<file path="src/rtl/mux_marshalling_pkg.sv">
// Shared definitions for the serializer/deserializer pair.
//   ser_state_t      : serializer FSM states (IDLE, SHIFT)
//   DEFAULT_WIDTH    : default word width, also used by the deserializer
//   DEFAULT_IDLE_BIT : default serial line level when no word is in flight
package mux_marshalling_pkg;

  typedef enum logic {IDLE, SHIFT} ser_state_t;

  localparam int unsigned DEFAULT_WIDTH    = 8;
  localparam logic        DEFAULT_IDLE_BIT = 1'b0;

endpackage

</file>
<file path="src/rtl/mux_unmarshalling_if.sv">
// Bus between a word producer and the parallel-to-serial converter.
//   data_in     : parallel word (producer -> converter)
//   data_valid  : producer has a word on data_in
//   data_ready  : converter can accept a word this cycle
//   serial_out  : serial bit stream, LSB first
//   frame_start : high while serial_out carries bit 0
//   busy        : high while a word is being shifted out
// Modports: master = producer side, slave = converter side.
interface mux_unmarshalling_if
  import mux_marshalling_pkg::*;
#(
  parameter int unsigned WIDTH = DEFAULT_WIDTH
);

  logic [WIDTH-1:0] data_in;
  logic             data_valid;
  logic             data_ready;
  logic             serial_out;
  logic             frame_start;
  logic             busy;

  modport master (
    output data_in,
    output data_valid,
    input  data_ready,
    input  serial_out,
    input  frame_start,
    input  busy
  );

  modport slave (
    input  data_in,
    input  data_valid,
    output data_ready,
    output serial_out,
    output frame_start,
    output busy
  );

endinterface

</file>
<file path="src/rtl/mux_unmarshalling.sv">
// Parallel-to-serial converter: accepts a WIDTH-bit word over valid/ready and
// shifts it out LSB first, one bit per cycle, with back-to-back frames seamless.
// Ports:
//   clk  : rising-edge clock
//   rst  : asynchronous active-low reset
//   bus  : mux_unmarshalling_if.slave (data_in, data_valid, data_ready,
//          serial_out, frame_start, busy)
// Optional feature: define MUX_UNMARSHALLING_PARITY_EN to append an even-parity
// bit (XOR of the word) after the data bits, making each frame WIDTH+1 bits.
module mux_unmarshalling
  import mux_marshalling_pkg::*;
#(
  parameter int unsigned WIDTH    = DEFAULT_WIDTH,
  parameter logic        IDLE_BIT = DEFAULT_IDLE_BIT
) (
  input logic                clk,
  input logic                rst,
  mux_unmarshalling_if.slave bus
);

`ifdef MUX_UNMARSHALLING_PARITY_EN
  localparam int unsigned FRAME_LEN = WIDTH + 1;
`else
  localparam int unsigned FRAME_LEN = WIDTH;
`endif
  localparam int unsigned       CNT_W    = $clog2(FRAME_LEN);
  localparam logic [CNT_W-1:0]  LAST_IDX = CNT_W'(FRAME_LEN - 1);

  ser_state_t           state_q;
  // Holds the bits not yet driven; the bit currently on serial_out lives in serial_q.
  logic [FRAME_LEN-1:0] shreg_q;
  // Index of the bit currently on serial_out.
  logic [CNT_W-1:0]     cnt_q;
  logic                 serial_q;
  logic                 frame_start_q;
  logic                 busy_q;

  logic                 last_bit;
  logic                 accept;
  logic [FRAME_LEN-1:0] frame;

`ifdef MUX_UNMARSHALLING_PARITY_EN
  assign frame = {^bus.data_in, bus.data_in};
`else
  assign frame = bus.data_in;
`endif

  assign last_bit       = (state_q == SHIFT) && (cnt_q == LAST_IDX);
  // Held low during reset even though the held state is IDLE.
  assign bus.data_ready = rst && ((state_q == IDLE) || last_bit);
  assign accept         = bus.data_valid && bus.data_ready;

  always_ff @(posedge clk or negedge rst) begin
    if (!rst) begin
      state_q       <= IDLE;
      shreg_q       <= '0;
      cnt_q         <= '0;
      serial_q      <= IDLE_BIT;
      frame_start_q <= 1'b0;
      busy_q        <= 1'b0;
    end else if (accept) begin
      // Bit 0 goes straight to the output register so it appears next cycle.
      state_q       <= SHIFT;
      shreg_q       <= frame >> 1;
      cnt_q         <= '0;
      serial_q      <= frame[0];
      frame_start_q <= 1'b1;
      busy_q        <= 1'b1;
    end else if (state_q == SHIFT) begin
      frame_start_q <= 1'b0;
      if (last_bit) begin
        state_q  <= IDLE;
        shreg_q  <= '0;
        cnt_q    <= '0;
        serial_q <= IDLE_BIT;
        busy_q   <= 1'b0;
      end else begin
        serial_q <= shreg_q[0];
        shreg_q  <= shreg_q >> 1;
        cnt_q    <= cnt_q + 1'b1;
      end
    end
  end

  assign bus.serial_out  = serial_q;
  assign bus.frame_start = frame_start_q;
  assign bus.busy        = busy_q;

endmodule

</file>
<file path="src/flat_wrapper.sv">
// flat-port wrapper written by rule: the top's interface ports become plain ports
module mux_unmarshalling_flat import mux_marshalling_pkg::*;
#(
  parameter int unsigned WIDTH    = DEFAULT_WIDTH,
  parameter logic        IDLE_BIT = DEFAULT_IDLE_BIT
)
  (clk, rst, bus_data_in, bus_data_valid, bus_data_ready, bus_serial_out, bus_frame_start, bus_busy);
  mux_unmarshalling_if #(.WIDTH(WIDTH)) bus_i ();
  input logic clk;
  input logic rst;
  input wire logic [$bits(bus_i.data_in)-1:0] bus_data_in;
  input wire logic [$bits(bus_i.data_valid)-1:0] bus_data_valid;
  output wire logic [$bits(bus_i.data_ready)-1:0] bus_data_ready;
  output wire logic [$bits(bus_i.serial_out)-1:0] bus_serial_out;
  output wire logic [$bits(bus_i.frame_start)-1:0] bus_frame_start;
  output wire logic [$bits(bus_i.busy)-1:0] bus_busy;
  assign bus_i.data_in = bus_data_in;
  assign bus_i.data_valid = bus_data_valid;
  assign bus_data_ready = bus_i.data_ready;
  assign bus_serial_out = bus_i.serial_out;
  assign bus_frame_start = bus_i.frame_start;
  assign bus_busy = bus_i.busy;
  mux_unmarshalling #(.WIDTH(WIDTH), .IDLE_BIT(IDLE_BIT)) u_core (.clk(clk), .rst(rst), .bus(bus_i));
endmodule
</file>
<file path="config.mk">
export PLATFORM = ihp-sg13g2
export DESIGN_NAME = mux_unmarshalling_flat
export DESIGN_NICKNAME = d
export VERILOG_FILES = /design/src/rtl/mux_marshalling_pkg.sv /design/src/rtl/mux_unmarshalling_if.sv /design/src/rtl/mux_unmarshalling.sv /design/src/flat_wrapper.sv
export SDC_FILE = /design/constraint.sdc
export NUM_CORES = 1
export LEC_CHECK = 0
export ABC_AREA = 1
export BUFFER_PORTS_ARGS = -buffer_cell sg13g2_buf_1
export CAP_MARGIN = 25
export CORE_MARGIN = 20
export CORE_UTILIZATION = 25
export DETAILED_ROUTE_END_ITERATION = 16
export PLACE_DENSITY_LB_ADDON = 0.1
export SLEW_MARGIN = 20
export SYNTH_ARGS = -nofsm -noshare
export SYNTH_HDL_FRONTEND = slang
export SYNTH_SLANG_ARGS = --single-unit
</file>
<file path="constraint.sdc">
create_clock -name clk -period 1.7 [get_ports clk]
set_input_delay 0.17 -clock clk [delete_from_list [all_inputs] [get_ports clk]]
set_output_delay 0.17 -clock clk [all_outputs]
set_load 0.03 [all_outputs]
</file>
# Word-level counts from Yosys, hierarchy flattened
# Index checks and enable logic that the tools add are counted.
# totals
out_inout_bits	4
register_bits	15
inputBits	11
word_cells	33
# classes
n_bitwise	1
n_addsub	1
mux	17
n_eq_ne	1
reduce_logical	7
# op_table
cell	n
8-bit two-way mux	2
1-bit two-way mux	11
3-bit two-way mux	3
7-bit two-way mux	1
2-bit nonzero test	2
3-bit by 1-bit adder with 3-bit output (second input constant)	1
3-bit == test (second input constant)	1
1-bit logical AND	3
2-bit AND reduction	1
1-bit logical OR	1
1-bit inverter	1

# Logic depth before layout (Yosys ltp)
# Gate-level depths: netlist of the first run.
# depth
word_depth	7
mapped_depth	6
depth_no_buf	5

# Worst setup path before layout of the first run
# OpenSTA, ideal clock, no wires.
# synth_timing
kind	flip-flop to output port
start	register u_core.cnt_q[0]
end	output bus_data_ready
stages_incl_launch_ff	5
path_slack_ps	843
arrival_ps	687
n_path_buf	0
path_cell_list	dfrbpq_1 > nand3_1 > nand2_2 > inv_2 > nor2b_1
# synth_via
elab_chain_cells	4
# synth_rtl
item	line	rtl
from (decl)	mux_unmarshalling.sv:33	logic [CNT_W-1:0] cnt_q;
from (signal assigned)	mux_unmarshalling.sv:80	cnt_q <= cnt_q + 1'b1;
3-bit == test	mux_unmarshalling.sv:48	assign last_bit = (state_q == SHIFT) && (cnt_q == LAST_IDX);
1-bit logical AND	mux_unmarshalling.sv:48	
1-bit logical OR	mux_unmarshalling.sv:50	assign bus.data_ready = rst && ((state_q == IDLE) || last_bit);
1-bit logical AND	mux_unmarshalling.sv:50	
to (decl)	flat_wrapper.sv:13	output wire logic [$bits(bus_i.data_ready)-1:0] bus_data_ready;
# No other way between the ends.

# Worst setup path in the final report of the first run
# Ends and elaborated chain as after synthesis.

==> metrics.cfg, run 1 <==
[run_status]
outcome=finished clean

[timing]
drv_slew=0
pins_over_their_fanout_limit=0
setup_viol_count_final=0
finalCriticalPeriod_ns=1.32
layout_worst_path_cycle_share_pct=77.5
final.setup_skew_ns=0.000858
worst_slack_ns=0.382
slew-limit-headroom_pct=88.5
timing.fmax_ghz=0.759
tns_ns=0
tightestPinTransition_ns=0.289
timing.final.hold_violations=0
setup_repair_after_global_routing_missed_its_margin=false

[power]
p_leak_nw=193
vdd_drop_max_v=0.00201
power_per_cell_area_nw_per_um2=818
total_power_w=0.00108

[critical_path]
arrival_ns=1.15
critical-path-top-delay-family=buffers and inverters
crit_slowest_cell=sg13g2_dfrbpq_1
timing.critical_path.to_type=primary output
critical_path.startpoint_type=flop
crit_top_cell=sg13g2_buf_1
crit_cells=6
crit_fanout=8
slowest_delay_ns=0.24
crit_path_cell_trace=nand3_1 -> nand2_2 -> buf_1 -> inv_2 -> nor2b_1 -> buf_1
critical_path_required_time_ns=1.53
worst-path-buf-inv=3
worstRegToRegCells=6
critPathKind=reg2out

[placement]
detailedPlacementHpwl_mm=1.82
detailed_place.area_sq_um=1290
io_buffers=14
placed_cells=88
pre_cts_slack_ns=0.589
gp_congestion=0.474

[global_routing]
grt_first_pass_wirelength_mm=3.87
grt.total_usage_pct=3.01
antenna_found_initial=0
residual_overflow_from_global_routing=0
grt_start_max_net_pins=9
vias_in_the_first_global_route=600

[synth]
yosysTopAreaCellShare_pct=58.2
synthesis.instances=71
synth.distinct_cells=17
syn_nets=82
synth_seq_area_share_pct=58.2
synthesis.yosys.warnings=1
top_cell_type_by_total_area_after_synthesis=sg13g2_dfrbpq_1
syn_area_per_cell_sq_um=16.6
ys_ff_latch=14
ys_top_cells_by_area=sg13g2_dfrbpq_1, sg13g2_nand2_1, sg13g2_nand3_1
syn-cell-area_sq_um=1180

[final_layout]
finish.instance_area_sq_um=1320
most_frequent_standard_cell_in_the_layout_excluding_fill_and_tap_cells=sg13g2_buf_1
layout_common_cells=sg13g2_buf_1, sg13g2_nand2_1, sg13g2_dfrbpq_1
finish.net_count=104
diodes_inserted=0
layout-drive-gt1-share_pct=7.69
area_growth_syn_to_layout_pct=12.0
count_of_non_filler_cells_in_the_finished_layout=91

[clock_tree]
cts.clk_slew.worst_paths_ns=0.08
tritoncts=built
cts_made_buffers=3
cts_hold_buffers=0
clock-root-buffer=sg13g2_buf_2
ctsLongestPathBuffers=2
cts.sinks=14
clk_latency_ns=0.18
cts_resized=0
cts_post_setup_buffers_inserted=0
cts_htree_levels=1

[routing]
routed_via_density=5.79
remaining_drc_errors=0
num_vias=527
routed-wl-metal3_mm=1.01
drtPass1Iterations=4
dr.first_iter.drc_count=16
drt-wirelength-per-cell_um=25.3
drt-total-wl_mm=2.30
detail_route.wirelength.metal2_mm=1.27
detailroute.wirelength.metal4_um=21
antenna_violating_nets_post_route=0

[die]
io_pins=15
tapcell.inserted=0
floorplan.initialDensity_pct=26.9
fp.dieW_um=109
die_h_um=109
rows=17
fp.dieArea_sq_um=11800
core_sq_um=4380

[flow_run]
cap_violations=0

[worst_hold_path]
hold_depth=3
worstHoldPathType=in2reg

[tightest hold or removal path, cell delays in order]
cell and delay, ns:
sg13g2_buf_1 0.05, sg13g2_inv_1 0.03, sg13g2_o21ai_1 0.06
[stage by stage]
| stage | util [%] | hold slack [ns] |
|---|---|---|
| floorplan | - | 0.266 |
| global placement | 29.5 | 0.282 |
| detailed placement | 29.5 | 0.284 |
| CTS | 30.2 | 0.155 |
| global route | 30.2 | 0.164 |
| finish | 30.2 | 0.157 |
[where the power goes]
| part | internal [W] | switching, W |
|---|---|---|
| clock network | 0.0000357 | 0.0000683 |
| logic | 0.000110 | 0.000172 |
| registers | 0.000636 | 0.0000576 |
| total | 0.000782 | 0.000298 |
[state kept, by name (all words and copies together), names as in the netlist]
signal and cells:
u_core.bus.serial_out 1, u_core.shreg_q 7, u_core.cnt_q 3, u_core.bus.frame_start 1
u_core.state_q 1, u_core.bus.busy 1
[final cells by class]
class | count | area (sq um)
clock buffers | 3 | 27.2
fillers | 312 | 3060
inverters | 6 | 34.5
multi-input cells | 48 | 426
flip-flops and latches | 14 | 686
repair buffers | 20 | 147
[cells in the mapped netlist]
cell type        instances
sg13g2_inv_2             1
sg13g2_nand2_2           1
sg13g2_and2_1            1
sg13g2_nand2b_1          1
sg13g2_nand3_1           9
sg13g2_inv_1             5
sg13g2_buf_2             2
sg13g2_nand4_1           7
sg13g2_nor2b_1           3
sg13g2_a21oi_1           1
sg13g2_o21ai_1           4
sg13g2_dfrbpq_1         14
sg13g2_buf_4             1
sg13g2_nand2_1          18
sg13g2_a21oi_2           1
sg13g2_xnor2_1           1
sg13g2_nor2_1            1
[metal layers]
metal,track usage [%],vias to the layer above,part of all wire (%)
Metal3,4.84,4,44
Metal4,0,0,0.91
Metal2,7.52,234,55
Metal5,0,-,0
Metal1,-,289,-
[worst paths after layout]
path / startpoint / endpoint / slack, ns
min: bus_data_in[7] / u_core.shreg_q[6]$_DFFE_PN0P_ / 0.16
max reg2reg: u_core.cnt_q[0]$_DFFE_PN0P_ / u_core.shreg_q[5]$_DFFE_PN0P_ / 0.73
max: u_core.cnt_q[0]$_DFFE_PN0P_ / bus_data_ready / 0.38
min in group asynchronous: rst / u_core.state_q$_DFF_PN0_ / 0.30
max in group asynchronous: rst / u_core.shreg_q[3]$_DFFE_PN0P_ / 1.02
min reg2reg: u_core.cnt_q[2]$_DFFE_PN0P_ / u_core.cnt_q[2]$_DFFE_PN0P_ / 0.30
[cells by family after synthesis]
family                    synth area share, %
buffers and inverters                    5.69
AOI/OAI and AO/OA                        5.08
xor gates and xnor gates                 1.23
and+or+nand+nor                          29.8
DFF                                      58.2
(Power assumes the default switching activity.)
==> run 2, diff against run 1 <==
- clock period: 1.7 -> 1.32 ns (I/O delays scaled with it)
==> run 2 against run 1 <==
- cell count is 1.1% higher
- first-iteration DRC count is 25% higher
- global-route usage is 0.20 points lower
- non-clock buffer count is 1 higher
- register-to-register slack worse by 0.34 ns
- critical path type unchanged
- critical path depth is 1 lower
- flip-flop and latch count stayed put
- design area is 0.41% higher
- highest routed layer is now Metal3
- worst hold slack worse by 0.037 ns
- clock-buffer cell count stayed put
==> metrics.cfg, run 2 (synthesis gave the netlist of run 1 again) <==
[timing]
pins_over_their_fanout_limit=0  ; unchanged
setup_viol_count_final=0  ; unchanged
timing.final.hold_violations=0  ; unchanged
timing.fmax_ghz=0.968
tightestPinTransition_ns=0.264  ; was 0.289 ns
setup_repair_after_global_routing_missed_its_margin=false  ; unchanged
finalCriticalPeriod_ns=1.03
final.setup_skew_ns=0.00101  ; was 0.000858 ns
slew-limit-headroom_pct=89.5  ; was 88.5%
layout_worst_path_cycle_share_pct=78.3
worst_slack_ns=0.286  ; was 0.382 ns
tns_ns=0  ; unchanged
drv_slew=0  ; unchanged

[flow_run]
cap_violations=0  ; unchanged

[power]
total_power_w=0.00139  ; was 0.00108 W
share_clk_of_total_power_pct=9.3  ; was 9.6%
power_frac_comb_pct=26.5  ; was 26.2%
p_leak_nw=191  ; was 193 nW
seq_power_share_pct=64.2  ; about the same
switching_power_w=0.000379  ; was 0.000298 W
vdd_drop_max_v=0.00482  ; was 0.00201 V
power_report.internal_total_w=0.00101  ; was 0.000782 W
power_per_cell_area_nw_per_um2=1050  ; was 818 nW/um^2
swShare_pct=27.3  ; was 27.6%

[routing]
drt-total-wl_mm=2.23  ; was 2.30 mm
dr.first_iter.drc_count=20  ; was 16
antenna_violating_nets_post_route=0  ; unchanged
detail_route.wirelength.metal2_mm=1.28  ; was 1.27 mm
routed_via_density=5.65  ; was 5.79
detailroute.wirelength.metal4_um=0  ; was 21 um
remaining_drc_errors=0  ; unchanged
drt-wirelength-per-cell_um=24.3  ; was 25.3 um
num_vias=520  ; was 527
drtPass1Iterations=4  ; unchanged
routed-wl-metal3_um=956  ; was 1.01 mm

[final_layout]
finish.net_count=105  ; was 104
layout-drive-gt1-share_pct=6.52  ; was 7.69%
layout_common_cells=sg13g2_buf_1, sg13g2_nand2_1, sg13g2_dfrbpq_1  ; unchanged
registers.top_by_ff_count=u_core.shreg_q  ; unchanged
max_ffs_per_register=7  ; unchanged
largest_registers=u_core.shreg_q (7), u_core.cnt_q (3)  ; unchanged
most_frequent_standard_cell_in_the_layout_excluding_fill_and_tap_cells=sg13g2_buf_1  ; unchanged
finish.instance_area_sq_um=1330  ; was 1320 sq um
diodes_inserted=0  ; unchanged
area_growth_syn_to_layout_pct=12.5  ; was 12.0%

[critical_path]
slowest_delay_ns=0.23  ; was 0.24 ns
crit-reg2reg-capture=u_core.shreg_q[6]$_DFFE_PN0P_  ; was u_core.shreg_q[5]$_DFFE_PN0P_
critPathKind=reg2out  ; unchanged
critical_path.startpoint_type=flop  ; unchanged
worstRegToRegCells=4  ; was 6
crit_slowest_cell=sg13g2_dfrbpq_1  ; unchanged
arrival_ns=0.90  ; was 1.15 ns
crit_path_cell_trace=nand3_1 -> nand2_2 -> inv_2 -> nor2b_1 -> buf_1  ; was nand3_1 -> nand2_2 -> buf_1 -> inv_2 -> nor2b_1 -> buf_1
worst_r2r_startpoint=u_core.cnt_q[0]$_DFFE_PN0P_  ; unchanged
crit_fanout=8  ; unchanged
r2r_setup_slack_ns=0.39  ; was 0.73 ns
critical_path_required_time_ns=1.19  ; was 1.53 ns
timing.critical_path.to_type=primary output  ; unchanged

[die]
tapcell.inserted=0  ; unchanged
rows=17  ; unchanged
die_h_um=109  ; unchanged
fp.dieArea_sq_um=11800  ; unchanged
floorplan.initialDensity_pct=26.9  ; unchanged
core_sq_um=4380  ; unchanged
io_pins=15  ; unchanged
fp.dieW_um=109  ; unchanged

[placement]
detailed_place.area_sq_um=1300  ; was 1290 sq um
gp_congestion=0.480  ; was 0.474
io_buffers=14  ; unchanged
detailedPlacementHpwl_mm=1.72  ; was 1.82 mm
pre_cts_slack_ns=0.402  ; was 0.589 ns

[global_routing]
residual_overflow_from_global_routing=0  ; unchanged
grt_first_pass_wirelength_mm=3.62  ; was 3.87 mm
grt_start_max_net_pins=9  ; unchanged
vias_in_the_first_global_route=580  ; was 600
antenna_found_initial=0  ; unchanged
grt.total_usage_pct=2.81  ; was 3.01%

[worst_hold_path]
timing.hold.worst.start=bus_data_in[7]  ; unchanged
hold_depth=3  ; unchanged
hold_path_end=u_core.shreg_q[6]$_DFFE_PN0P_  ; unchanged
worstHoldPathType=in2reg  ; unchanged

[clock_tree]
cts_htree_levels=1  ; unchanged
cts_post_setup_buffers_inserted=0  ; unchanged
cts_hold_buffers=0  ; unchanged
tritoncts=built  ; unchanged
cts_made_buffers=3  ; unchanged
clk_latency_ns=0.17  ; was 0.18 ns
cts.clk_slew.worst_paths_ns=0.08  ; about the same
ctsLongestPathBuffers=2  ; unchanged
cts_resized=0  ; unchanged
cts.sinks=14  ; unchanged
clock-root-buffer=sg13g2_buf_2  ; unchanged

[run_status]
outcome=finished clean  ; unchanged

-- run 2: through the flow --
stage,hold slack [ns],util [%],instances
2_1_floorplan,0.229,-,71
6_report,0.120,30.3,92
3_5_place_dp,0.283,29.7,89
4_1_cts,0.113,30.3,92
3_3_place_gp,0.284,29.7,89
5_1_grt,0.116,30.3,92
-- run 2: routing by layer --
metal	vias to the layer above	global-route usage (%)	share of wire, %
Metal1	291	-	-
Metal2	229	7.08	57
Metal3	0	4.48	43
Metal4	0	0	0
Metal5	-	0	0
-- run 2: critical path: cells and delay by family (launching register included) --
kind	cells	cell delay [ns]
buffers and inverters	2	0.23
and+or+nand+nor	3	0.26
DFF	1	0.23
-- run 2: how the worst max path moves through the flow --
stage	cells past startpoint	slack (ns)	to	start
after floorplan	4	0.50	bus_data_ready	u_core.cnt_q[0]$_DFFE_PN0P_
after global placement	4	0.42	bus_data_ready	rst
after detailed placement	4	0.40	u_core.shreg_q[6]$_DFFE_PN0P_	u_core.cnt_q[0]$_DFFE_PN0P_
after CTS	5	0.25	bus_data_ready	u_core.cnt_q[0]$_DFFE_PN0P_
after global routing	5	0.18	bus_data_ready	u_core.cnt_q[0]$_DFFE_PN0P_
final	5	0.29	bus_data_ready	u_core.cnt_q[0]$_DFFE_PN0P_
-- run 2: power groups by stage --
stage	clock network, W	logic [W]	registers (W)
global route	0.000150	0.000427	0.000901
detailed placement	0	0.000378	0.000908
CTS	0.000138	0.000381	0.000892
global placement	0	0.000382	0.000905
finish	0.000129	0.000368	0.000890
floorplan	0	0.000238	0.000922
-- run 2: area by class of cell --
cell class	instances	area, sq um
clock buffers	3	27.2
fillers	316	3050
inverters	6	34.5
multi-input cells	48	426
flip-flops and latches	14	686
repair buffers	21	152
==> run 3, diff against run 2 <==
- clock period: 1.32 -> 0.9 ns (I/O delays scaled with it)
==> run 3 against run 2 <==
- cell count is 8.7% higher
- clock skew is 0.0077 ns higher
- critical endpoint is now u_core.state_q$_DFF_PN0_
- die area stayed put
- worst hold slack worse by 0.034 ns
- design area is 9.3% higher
- flip-flop and latch count stayed put
- total power is 62% higher
- setup slack worse by 0.27 ns
- via count is 6.2% higher
==> metrics.cfg, run 3 (synthesis gave the netlist of run 1 again) <==
[critical_path]
arrival_ns=0.96  ; was 0.90 ns
critPathKind=reg2reg  ; was reg2out
crit_start=u_core.cnt_q[0]$_DFFE_PN0P_  ; unchanged
worst_r2r_startpoint=u_core.cnt_q[0]$_DFFE_PN0P_  ; unchanged
slowest_delay_ns=0.21  ; was 0.23 ns
critical-path-top-delay-family=simple AND/OR/NAND/NOR gates  ; unchanged
worst-path-buf-inv=3  ; was 2
critical_path.startpoint_type=flop  ; unchanged
crit_path_cell_trace=nand3_1 -> nand2_2 -> buf_2 -> nand3_1 -> buf_4 -> buf_1 -> nand2_2  ; was nand3_1 -> nand2_2 -> inv_2 -> nor2b_1 -> buf_1
critical_path_required_time_ns=0.97  ; was 1.19 ns
crit_fanout=7  ; was 8
crit_slowest_cell=sg13g2_dfrbpq_2  ; was sg13g2_dfrbpq_1
timing.critical_path.to_type=flop  ; was primary output

[timing]
final.setup_skew_ns=0.00867  ; was 0.00101 ns
slew-limit-headroom_pct=92.8  ; was 89.5%
layout_worst_path_cycle_share_pct=98.4
setup_repair_after_global_routing_missed_its_margin=true  ; was false
pins_over_their_fanout_limit=0  ; unchanged
timing.final.hold_violations=0  ; unchanged
tightestPinTransition_ns=0.182  ; was 0.264 ns
drv_slew=0  ; unchanged
setup_viol_count_final=0  ; unchanged
fin_hold_ws_ns=0.0862  ; was 0.120 ns
finalCriticalPeriod_ns=0.886
timing.fmax_ghz=1.13

[placement]
detailedPlacementHpwl_mm=1.66  ; was 1.72 mm
gp_congestion=0.479  ; was 0.480
io_buffers=14  ; unchanged
placed_cells=90  ; was 89

[routing]
dr.first_iter.drc_count=18  ; was 20
routed_via_density=5.52  ; was 5.65
antenna_violating_nets_post_route=0  ; unchanged
drt-total-wl_mm=2.29  ; was 2.23 mm
remaining_drc_errors=0  ; unchanged
num_vias=552  ; was 520
drt-wirelength-per-cell_um=22.9  ; was 24.3 um
drtPass1Iterations=4  ; unchanged

[die]
floorplan.initialDensity_pct=26.9  ; unchanged
rows=17  ; unchanged
die_h_um=109  ; unchanged
fp.dieArea_sq_um=11800  ; unchanged
fp.dieW_um=109  ; unchanged
io_pins=15  ; unchanged
tapcell.inserted=0  ; unchanged
core_sq_um=4380  ; unchanged

[final_layout]
registers.top_by_ff_count=u_core.shreg_q  ; unchanged
finish.net_count=113  ; was 105
layout-drive-gt1-share_pct=19.0  ; was 6.52%
filler_cell_count=310  ; was 316
most_frequent_standard_cell_in_the_layout_excluding_fill_and_tap_cells=sg13g2_buf_1  ; unchanged
max_ffs_per_register=7  ; unchanged
layout_common_cells=sg13g2_buf_1, sg13g2_nand2_1, sg13g2_dfrbpq_1  ; unchanged
count_of_non_filler_cells_in_the_finished_layout=100  ; was 92
largest_registers=u_core.shreg_q (7), u_core.cnt_q (3)  ; unchanged
diodes_inserted=0  ; unchanged
area_growth_syn_to_layout_pct=22.9  ; was 12.5%

[clock_tree]
cts_htree_levels=1  ; unchanged
cts_made_buffers=3  ; unchanged
cts.clk_slew.worst_paths_ns=0.08  ; about the same
ctsLongestPathBuffers=2  ; unchanged
clock-root-buffer=sg13g2_buf_2  ; unchanged
tritoncts=built  ; unchanged
cts_hold_buffers=0  ; unchanged
cts.sinks=14  ; unchanged
clk_latency_ns=0.18  ; was 0.17 ns

[run_status]
outcome=finished clean  ; unchanged

[global_routing]
antenna_found_initial=0  ; unchanged
vias_in_the_first_global_route=609  ; was 580
grt_start_max_net_pins=9  ; unchanged
residual_overflow_from_global_routing=0  ; unchanged
grt_first_pass_wirelength_mm=3.77  ; was 3.62 mm
grt.total_usage_pct=2.89  ; was 2.81%

[power]
total_power_w=0.00224  ; was 0.00139 W
vdd_drop_max_v=0.00751  ; was 0.00482 V
power_per_cell_area_nw_per_um2=1550  ; was 1050 nW/um^2
p_leak_nw=186  ; was 191 nW

[flow_run]
cap_violations=0  ; unchanged

[worst_hold_path]
timing.hold.worst.start=bus_data_in[7]  ; unchanged
worstHoldPathType=in2reg  ; unchanged

run 3: cell types whose count changed in the layout (fill, tap and decap cells not counted), moves of 2 or more:
cell / change
sg13g2_buf_8: +2
sg13g2_buf_2: +5
sg13g2_dfrbpq_2: +3
sg13g2_dfrbpq_1: -3
run 3: where the power goes:
part,internal [W],switching [W]
clock network,0.0000673,0.000122
registers,0.00121,0.0000943
logic,0.000348,0.000394
total,0.00163,0.000610
run 3: through the flow:
stage | area, sq um | setup WS, ns | util [%] | setup TNS (ns)
6_report | 1450 | 0.0144 | 33.1 | 0
3_3_place_gp | 1320 | 0.0884 | 30.0 | 0
3_5_place_dp | 1320 | 0.0701 | 30.0 | 0
5_1_grt | 1450 | -0.0835 | 33.1 | -0.716
2_1_floorplan | 1180 | 0.123 | - | 0
4_1_cts | 1400 | 0.00326 | 31.9 | 0
run 3: tightest hold or removal path, cell delays in order:
cell,delay (ns)
sg13g2_buf_1,0.05
sg13g2_inv_1,0.03
sg13g2_o21ai_1,0.06
run 3: layout make-up:
cell class / instances / area [sq um] / area share (%)
clock buffers: 3 / 27.2 / 1.88
inverters: 6 / 38.1 / 2.63
multi-input cells: 48 / 434 / 29.9
flip-flops and latches: 14 / 691 / 47.7
repair buffers: 29 / 259 / 17.9
run 3: worst paths after layout:
check,to,slack (ns),depth (start not counted)
setup reg to reg,u_core.state_q$_DFF_PN0_,0.01,7
setup / recovery,u_core.state_q$_DFF_PN0_,0.01,7
min in group asynchronous,u_core.shreg_q[4]$_DFFE_PN0P_,0.23,1
hold reg to reg,u_core.shreg_q[6]$_DFFE_PN0P_,0.30,2
hold / removal,u_core.shreg_q[6]$_DFFE_PN0P_,0.09,3
max in group asynchronous,u_core.shreg_q[0]$_DFFE_PN0P_,0.39,3
run 3: repair_timing:
item	4_1_cts	5_1_grt
resized for setup	4	9
endpoints found under the setup margin	1	15
setup buffers	6	1
pin swaps	1	1
run 3: per-layer routing:
layer	vias to the layer above	track usage [%]	wire length, um
Metal5	-	0	0
Metal4	0	0	6
Metal3	2	4.87	995
Metal2	242	6.92	1290
Metal1	308	-	-
